$ cat src/rtl/led_pattern_gen.sv
`default_nettype none
// ============================================================================
//  Module   : led_pattern_gen
//  Purpose  : Single-clock LED animation engine (off / blink / chase / bounce)
//             advanced by a clock-enable prescaler tick.
//  Revision : 1.0
// ============================================================================
module led_pattern_gen #(
  parameter int N_LEDS   = 10,
  parameter int TICK_DIV = 131072,
  parameter int CNT_W    = $clog2(TICK_DIV),
  parameter int POS_W    = ($clog2(N_LEDS) > 0) ? $clog2(N_LEDS) : 1
) (
  input  logic              ADC_CLK_10,
  input  logic              RESET_N,
  input  logic [1:0]        sel,
  input  logic              run,
  output logic [N_LEDS-1:0] LEDR,
  output logic              step_tick,
  output logic              dir
);

  typedef enum logic [1:0] {
    MODE_OFF    = 2'd0,
    MODE_BLINK  = 2'd1,
    MODE_CHASE  = 2'd2,
    MODE_BOUNCE = 2'd3
  } mode_t;

  localparam logic [CNT_W-1:0]  CNT_LAST = CNT_W'(TICK_DIV - 1);
  localparam logic [POS_W-1:0]  LAST_POS = POS_W'(N_LEDS - 1);
  localparam logic [N_LEDS-1:0] LED_ONE  = N_LEDS'(1);

  mode_t             sel_q, sel_d;
  logic [CNT_W-1:0]  cnt_q, cnt_d;
  logic [POS_W-1:0]  pos_q, pos_d;
  logic              dir_q, dir_d;
  logic              blink_q, blink_d;
  logic              step_tick_q, step_tick_d;
  logic [N_LEDS-1:0] ledr_q, ledr_d;

  always_comb begin
    sel_d       = sel_q;
    cnt_d       = cnt_q;
    pos_d       = pos_q;
    dir_d       = dir_q;
    blink_d     = blink_q;
    step_tick_d = 1'b0;
    ledr_d      = '0;

    // Output decode always reflects the state before this edge's update.
    case (sel_q)
      MODE_OFF:    ledr_d = '0;
      MODE_BLINK:  ledr_d = {N_LEDS{blink_q}};
      MODE_CHASE,
      MODE_BOUNCE: ledr_d = LED_ONE << pos_q;
      default:     ledr_d = '0;
    endcase

    if (mode_t'(sel) != sel_q) begin
      // Restart cleanly; any tick falling on this edge is dropped.
      sel_d   = mode_t'(sel);
      cnt_d   = '0;
      pos_d   = '0;
      dir_d   = 1'b0;
      blink_d = 1'b1;
    end else if (run) begin
      if (cnt_q == CNT_LAST) begin
        cnt_d       = '0;
        step_tick_d = 1'b1;
        case (sel_q)
          MODE_BLINK: blink_d = ~blink_q;
          MODE_CHASE: pos_d = (pos_q == LAST_POS) ? '0 : pos_q + 1'b1;
          MODE_BOUNCE: begin
            // A single LED has nowhere to bounce, so position stays put.
            if (N_LEDS > 1) begin
              if (!dir_q) begin
                if (pos_q == LAST_POS) begin
                  dir_d = 1'b1;
                  pos_d = pos_q - 1'b1;
                end else begin
                  pos_d = pos_q + 1'b1;
                end
              end else begin
                if (pos_q == '0) begin
                  dir_d = 1'b0;
                  pos_d = pos_q + 1'b1;
                end else begin
                  pos_d = pos_q - 1'b1;
                end
              end
            end
          end
          default: ;
        endcase
      end else begin
        cnt_d = cnt_q + 1'b1;
      end
    end
  end

  always_ff @(posedge ADC_CLK_10 or negedge RESET_N) begin
    if (!RESET_N) begin
      sel_q       <= MODE_OFF;
      cnt_q       <= '0;
      pos_q       <= '0;
      dir_q       <= 1'b0;
      blink_q     <= 1'b1;
      step_tick_q <= 1'b0;
      ledr_q      <= '0;
    end else begin
      sel_q       <= sel_d;
      cnt_q       <= cnt_d;
      pos_q       <= pos_d;
      dir_q       <= dir_d;
      blink_q     <= blink_d;
      step_tick_q <= step_tick_d;
      ledr_q      <= ledr_d;
    end
  end

  assign LEDR      = ledr_q;
  assign step_tick = step_tick_q;
  assign dir       = dir_q;

endmodule
`default_nettype wire

$ cat config.mk
export PLATFORM = ihp-sg13g2
export DESIGN_NAME = led_pattern_gen
export DESIGN_NICKNAME = d
export VERILOG_FILES = /design/src/rtl/led_pattern_gen.sv
export SDC_FILE = /design/constraint.sdc
export NUM_CORES = 1
export LEC_CHECK = 0
export BUFFER_PORTS_ARGS = -buffer_cell sg13g2_buf_2
export CAP_MARGIN = 20
export CORE_MARGIN = 22
export CORE_UTILIZATION = 52
export DETAILED_ROUTE_END_ITERATION = 8
export PLACE_DENSITY_LB_ADDON = 0.08
export SLEW_MARGIN = 10
export SYNTH_ARGS = -nofsm -noshare
export SYNTH_HDL_FRONTEND = slang
export SYNTH_SLANG_ARGS = --single-unit
$ cat constraint.sdc
create_clock -name ADC_CLK_10 -period 1.2 [get_ports ADC_CLK_10]
set_clock_uncertainty 0.2 [all_clocks]
set_input_delay 0.06 -clock ADC_CLK_10 [delete_from_list [all_inputs] [get_ports ADC_CLK_10]]
set_output_delay 0.06 -clock ADC_CLK_10 [all_outputs]
set_load 0.01 [all_outputs]
### Yosys cells after proc, flatten, opt, wreduce, memory -nomap -nowiden

Cells that the tools add are included.

* mux-type cells: 26
* equal/unequal tests: 6
* shifts and indexed selects: 1
* reductions and logical operators: 11
* $add $sub $neg: 3
* bitwise logic cells: 1

Operator list (number)
* $mux W17: 3
* $pmux W10 S3: 1
* $mux W4: 7
* $add A17 B1 Y17 const B: 1
* $eq A17 B17 Y1 const B: 1
* $mux W1: 14
* $shl A1 B4 Y10 const A: 1
* $reduce_and A3 Y1: 3
* $pmux W4 S2: 1
* $reduce_bool A2 Y1: 4
* $add A4 B1 Y4 const B: 1
* $eq A2 B2 Y1 const B: 2
* $eq A4 B4 Y1 const B: 1
* $logic_not A4 Y1: 1
* $sub A4 B1 Y4 const B: 1
* $reduce_bool A3 Y1: 1
* $eq A2 B1 Y1 const B: 1
* $logic_not A2 Y1: 1
* $ne A2 B2 Y1: 1
* $reduce_or A2 Y1: 1
* $not A1 Y1: 1

* word-level logic and storage cells: 55
* input port bits: 5
* bits in registers: 36

### Depth between registers and ports, before layout

Gate-level depths: netlist of the first run.

* word-level depth: 7
* gate-level depth with buffers: 7
* mapped depth without buffers: 5

### Worst setup path before layout of the first run

Ideal clock, no wire load.

* path type: register to register
* from: reg cnt_q[0]
* to: reg cnt_q[12]
* path slack: -0.078 ns
* library setup time: 0.122 ns
* period minus slack after synthesis: 1.278 ns
* path buffers: 1
* stages on the path, launching flop included: 7
* data arrival time: 0.956 ns
* cell sequence: dfrbpq_1 > nand4_1 > nor3_2 > buf_8 > nand4_1 > xor2_1 > nor2_1

* cells in the longest elaborated chain, start to end: 4

RTL lines
* start: declaration: RTL line 35 `logic [CNT_W-1:0] cnt_q, cnt_d;`
* start signal: assignment: RTL line 113 `cnt_q <= cnt_d;`
* $add A17 B1 Y17 / $eq A17 B17 Y1 (equally long branches): RTL line 97, 68
* $mux W17 (*): RTL line 68 `if (cnt_q == CNT_LAST) begin`
* $mux W17 (*): RTL line 67 `end else if (run) begin`
* $mux W17 (*): RTL line 60 `if (mode_t'(sel) != sel_q) begin`

Mark *: on every way between the ends. The rest lies on a longest branch, timed or not. The select of a mux whose other input is x is not followed.
A chain may end at the register's enable or synchronous reset.

### Worst setup path in the final report of the first run

* from: reg cnt_q[2]
* to: reg pos_q[1]

* cells in the longest elaborated chain, start to end: 3

RTL lines
* $eq A17 B17 Y1: RTL line 68
* $reduce_bool A2 Y1 (no source line)
* $reduce_and A3 Y1 (no source line)
* end signal: assignment: RTL line 114 `pos_q <= pos_d;`
* end: declaration: RTL line 36 `logic [POS_W-1:0] pos_q, pos_d;`

No other way between the ends.

==> reports/results.tsv, run 1 <==
metric	value	unit
status	finished, violations left	
violations	setup timing	
place_congestion	0.475	
grt_use_total	0.0512	
crit_required	1.10	ns
ant_nets	0	
portBuffers	16	
max_freq	781	MHz
busiest_layer	Metal2	
synth.largest_area_cell	dfrbpq_1	
finalCriticalPeriod	1.28	ns
first_pass_iters	4	
wl_per_cell	19.9	µm
nFillCells	285	
rsz0062_at_grt	yes	
num_io_pins	17	
grt_remaining_overflow	0	
metal4_usage	0	
synth_seq_area_share	0.562	
cts_root_buffer	buf_4	
num_vias	1371	
numClockSinks	36	
regArea	1770	µm²
startpoint_type	flip-flop	
layout_commonest_cell	buf_1	
rows	20	
dpl_cell_area	3500	µm²
critPathKind	reg -> reg	
design_area	3870	µm²
vias_per_cell	5.53	
drv_fanout	0	
die_y	122	µm
grt_max_degree	9	
syn_inst	176	
dieArea	14800	µm²
place_worst_setup_slack	-0.107	ns
dp_hpwl	3690	µm
grt_use_metal2	0.140	
netlist.area_leader.share	0.562	
syn_avg_cell_area	17.8	µm²
ir_worst_vdd	0.00391	V
synth_nets	181	
synth_area_leaders	dfrbpq_1 56%, xor2_1 6.0%, nor2_1 5.5%, o21ai_1 5.2%, xnor2_1 4.2%	
synth_seq_cells	36	
timing.final.crit_share	1.07	
finalHoldViolCount	0	
worst_pin_slew	0.230	ns
cts_tree	done	
synth_area	3140	µm²
die_w	122	µm
power_density	604	nW/µm²
layout.nets	249	
drc	0	
n_tap_cell	0	
finalMaxSlewViolations	0	
numCtsBuffers	9	
diodes	0	
use_metal3	0.0735	
htreeDepth	3	
area_growth	23.2	%
grt_pass1_wl	8120	µm
wl	4950	µm
multi_input_area	1270	µm²
arrival	1.18	ns
clk_latency	0.22	ns
grt_pass1_vias	1389	
power	2.33	mW
clockBufferDepth	2	
tns	-0.742	ns
layout_common_cells	40 x buf_1, 33 x dfrbpq_1, 24 x nor2_1	
grt_antenna_before_repair	0	
core-area	5840	µm²
holdWs	0.00851	ns
drt_iter0_drc	61	
critPathMaxFanout	4	
setup_viol	14	
maxCapViolCount	0	
ys_types	23	
drive_above_1_share	0.177	
start_util	0.537	
cts.clk_slew.worst_paths	0.04	ns
reg2reg_slack	-0.08	ns
hold_class	in -> reg	
power_leakage	146	nW
maxSlewHeadroom	0.908	
setup_ws	-0.0803	ns
synth_warnings	1	
end_kind	flip-flop	
cells by family (layout without fill, tap and decap cells):
family,after synthesis,after routing,synth area share
xor gates and xnor gates,22,22,0.102
buffers and inverters,14,86,0.0376
AOI/OAI and AO/OA,25,25,0.0728
DFF,36,36,0.562
and+or+nand+nor,78,78,0.220
muxes,1,1,0.00578
through the flow:
| stage | utilization | std cells |
|---|---|---|
| 3_5_place_dp | 0.600 | 221 |
| 6_report | 0.662 | 248 |
| 4_1_cts | 0.646 | 243 |
| 5_1_grt | 0.662 | 248 |
| 3_3_place_gp | 0.600 | 221 |
| 2_1_floorplan | - | 176 |
final cells by class:
cell class                      count  share of cell area
Sequential cell                    36               0.458
Multi-Input combinational cell    126               0.329
Timing Repair Buffer               69               0.167
Clock buffer                       11              0.0375
Clock inverter                      4             0.00563
Inverter                            2             0.00282
flip-flops by register name (all words and copies together) (netlist names):
signal / count
sel_q: 2
blink_q: 1
dir: 1
pos_q: 4
cnt_q: 17
LEDR: 10
step_tick: 1
path summary, 6_finish.rpt:
| path | cells past startpoint | start | end |
|---|---|---|---|
| max in group asynchronous | 4 | RESET_N | cnt_q[16] |
| min | 6 | run | step_tick |
| min reg2reg | 2 | blink_q | blink_q |
| min in group asynchronous | 2 | RESET_N | LEDR[7] |
| max reg2reg | 6 | cnt_q[2] | pos_q[1] |
| max | 6 | cnt_q[2] | pos_q[1] |
timing repair:
item / in CTS / in global routing
hold buffers: 4 / 0
endpoints found under the setup margin: 14 / 16
gates resized for setup: 4 / 8
setup buffers: 3 / 6
pin swaps: 5 / 5
endpoints found under the hold margin: 12 / 0
power breakdown:
group | switching, mW | internal [mW]
combinational | 0.0567 | 0.0474
sequential | 0.00672 | 1.64
clock | 0.279 | 0.303
routing by layer:
layer   routed length [µm]  part of all wire
Metal5                   0                 0
Metal4                 102             0.021
Metal3                2080              0.42
Metal2                2760              0.56
cells in the mapped netlist (all sizes together):
cell type and number:
a21oi 6, a22oi 1, and2 4, and3 3
and4 3, buf 12, dfrbpq 36, inv 2
mux2 1, nand2 12, nand2b 4, nand3 11
nand4 8, nor2 24, nor2b 3, nor3 4
o21ai 18, or2 2, xnor2 9, xor2 13
critical path, stage by stage (launching register included):
cell and delay (ns):
dfrbpq_2 0.19, nand4_1 0.15, nor3_2 0.12, buf_2 0.12, and4_2 0.20, and3_1 0.14, nor3_2 0.03
No activity file was read; power rests on OpenSTA's default activity.
==> run 2, diff against run 1 <==
--- a/config.mk
+++ b/config.mk
@@ -8,9 +8,10 @@
 export BUFFER_PORTS_ARGS = -buffer_cell sg13g2_buf_2
 export CAP_MARGIN = 20
 export CORE_MARGIN = 22
-export CORE_UTILIZATION = 52
+export CORE_UTILIZATION = 60
 export DETAILED_ROUTE_END_ITERATION = 8
 export PLACE_DENSITY_LB_ADDON = 0.08
+export SKIP_CTS_REPAIR_TIMING = 1
 export SLEW_MARGIN = 10
 export SYNTH_ARGS = -nofsm -noshare
 export SYNTH_HDL_FRONTEND = slang
==> constraint.sdc (replaced) <==
create_clock -name ADC_CLK_10 -period 1.6 [get_ports ADC_CLK_10]
set_clock_uncertainty 0.2 [all_clocks]
set_input_delay 0.08 -clock ADC_CLK_10 [delete_from_list [all_inputs] [get_ports ADC_CLK_10]]
set_output_delay 0.08 -clock ADC_CLK_10 [all_outputs]
set_load 0.01 [all_outputs]
==> run 2 against run 1 <==
- the run ends with hold timing unresolved
- via count shrank 4.4%
- global-route usage hardly changed
- final cell count shrank 13%
- critical endpoint is now cnt_q[10]
- highest routed layer unchanged
- non-clock buffer count shrank 31
- flip-flop and latch count unchanged
- die area down 8.6%
- largest power group unchanged
- setup slack better by 0.17 ns
- power fell by 26%
- cell area fell by 8.3%
- combinational power down 34%
==> reports/results.tsv, run 2 (same netlist as run 1, synthesis figures left out) <==
metric	value	unit	change
power	1.73	mW	-26%
grt_remaining_overflow	0		unchanged
numClockSinks	36		unchanged
cts_tree	done		
grt_use_metal2	0.138		-0.00250
diodes	0		unchanged
finalHoldViolCount	1		+1
tns	0	ns	+0.742 ns
cellInternalPower	1.47	mW	-26%
portBuffers	16		unchanged
drive_above_1_share	0.140		-0.0379
clockBufferDepth	2		unchanged
die_y	116	µm	-4.4%
combPwrFrac	0.040		-0.005
hp-start	run		
critPathMaxFanout	8		+4
first_pass_iters	4		unchanged
seqPwrFrac	0.716		+0.010
num_io_pins	17		unchanged
slowest_delay	0.23	ns	+0.03 ns
grt_use_total	0.0516		+0.000381
core-area	4900	µm²	-16%
wl_per_cell	22.5	µm	+13%
dieArea	13500	µm²	-8.6%
arrival	1.40	ns	+0.22 ns
worst_pin_slew	0.224	ns	-0.00526 ns
use_metal3	0.0765		+0.00300
n_tap_cell	0		unchanged
slowest_stage	dfrbpq_1		
finalMaxSlewViolations	0		unchanged
numCtsBuffers	9		unchanged
cts.clk_slew.worst_paths	0.04	ns	about the same
layout_commonest_cell	dfrbpq_1		
min_to	cnt_q[5]		
critPathBufInv	2		+1
crit_family	simple AND/OR/NAND/NOR gates		
clk_latency	0.22	ns	about the same
r2r_end	cnt_q[10]		
largest_reg_flops	17		unchanged
status	finished, violations left		
violations	hold timing		
crit_required	1.49	ns	+0.39 ns
layout_common_cells	36 x dfrbpq_1, 24 x nor2_1, 19 x buf_2		
start_util	0.641		+0.103
end_kind	flip-flop		
num_vias	1311		-4.4%
dp_hpwl	3640	µm	-1.4%
setup_viol	0		-14
grt_antenna_before_repair	0		unchanged
switching_power	0.256	mW	-25%
holdWs	-0.00720	ns	-0.0157 ns
worstRegToRegCells	7		+1
metal4_usage	0		unchanged
area_growth	13.0	%	
htreeDepth	3		unchanged
place_congestion	0.514		+8.3%
power_leakage	101	nW	-31%
reg2reg_slack	0.09	ns	+0.17 ns
regMostFlops	cnt_q		
drt_iter0_drc	91		+49%
die_w	116	µm	-4.4%
rsz0062_at_grt	no		
cts_root_buffer	buf_4		
grt_pass1_wl	7780	µm	-4.2%
layout.nets	218		-12%
ir_worst_vdd	0.00363	V	-7.2%
grt_pass1_vias	1287		-7.3%
whs_path_depth	5		-1
maxSlewHeadroom	0.911		+0.00210
wl	4850	µm	-2.0%
rows	18		-10%
final_util	0.724		+0.0623
clockPowerShare	0.244		-0.006
vias_per_cell	6.10		+10%
busiest_layer	Metal2		
ant_nets	0		unchanged
reg2reg_from	cnt_q[0]		
finalCriticalPeriod	1.51	ns	+0.228 ns
drv_fanout	0		unchanged
timing.final.crit_share	0.943		-0.124
power_density	487	nW/µm²	-19%
grt_max_degree	9		unchanged
critPathKind	reg -> reg		
hold_class	in -> reg		
startpoint_type	flip-flop		
maxCapViolCount	0		unchanged
max_freq	663	MHz	-15%
netSwitchingFraction	0.148		+0.00133
drc	0		unchanged
crit_chain	nand4_1 -> nor3_2 -> buf_8 -> buf_1 -> nand3_1 -> xor2_1 -> nor2_1		
run 2: worst min-delay path, stage by stage:
cell and delay, ns:
buf_2 0.06, nand4_1 0.07, nor2_1 0.07, xnor2_1 0.07
nor2_1 0.03
run 2: stage by stage:
stage / hold slack (ns) / worst slack (ns) / instance area (µm²) / cells
detailed placement: -0.0151 / 0.0318 / 3300 / 196
global route: 0.0175 / 0.00437 / 3550 / 215
global placement: -0.0190 / 0.196 / 3300 / 196
CTS: -0.250 / 0.00115 / 3450 / 209
finish: -0.00720 / 0.0913 / 3550 / 215
floorplan: -0.0371 / 0.322 / 3140 / 176
run 2: worst max path at each step:
stage                  start   endpoint  slack (ns)  depth (start not counted)
floorplan           cnt_q[0]  cnt_q[12]        0.32                          6
global placement    cnt_q[0]  cnt_q[10]        0.20                          7
detailed placement  cnt_q[0]  cnt_q[10]        0.03                          7
CTS                 cnt_q[0]  cnt_q[10]       0.001                          7
global route        cnt_q[0]  cnt_q[10]       0.004                          7
finish              cnt_q[0]  cnt_q[10]        0.09                          7
run 2: area by class of cell:
type                       count  area (µm²)
clock inverter                 4        21.8
timing repair buffer          38         363
multi-input combinational    126        1260
inverter                       2        10.9
clock buffer                   9         131
fill                         229        1350
sequential                    36        1760
run 2: power groups by stage:
stage / clock network (mW) / logic (mW) / registers (mW)
final: 0.422 / 0.0685 / 1.24
after global placement: 0 / 0.0608 / 1.25
after detailed placement: 0 / 0.0635 / 1.25
after global routing: 0.469 / 0.0756 / 1.24
after floorplan: 0 / 0.0243 / 1.25
after CTS: 0.432 / 0.0636 / 1.24
run 2: layer usage:
layer / wire (µm) / vias up / part of all wire
Metal1: - / 698 / -
Metal2: 2690 / 592 / 0.56
Metal3: 2050 / 21 / 0.42
Metal4: 104 / 0 / 0.021
Metal5: 0 / - / 0
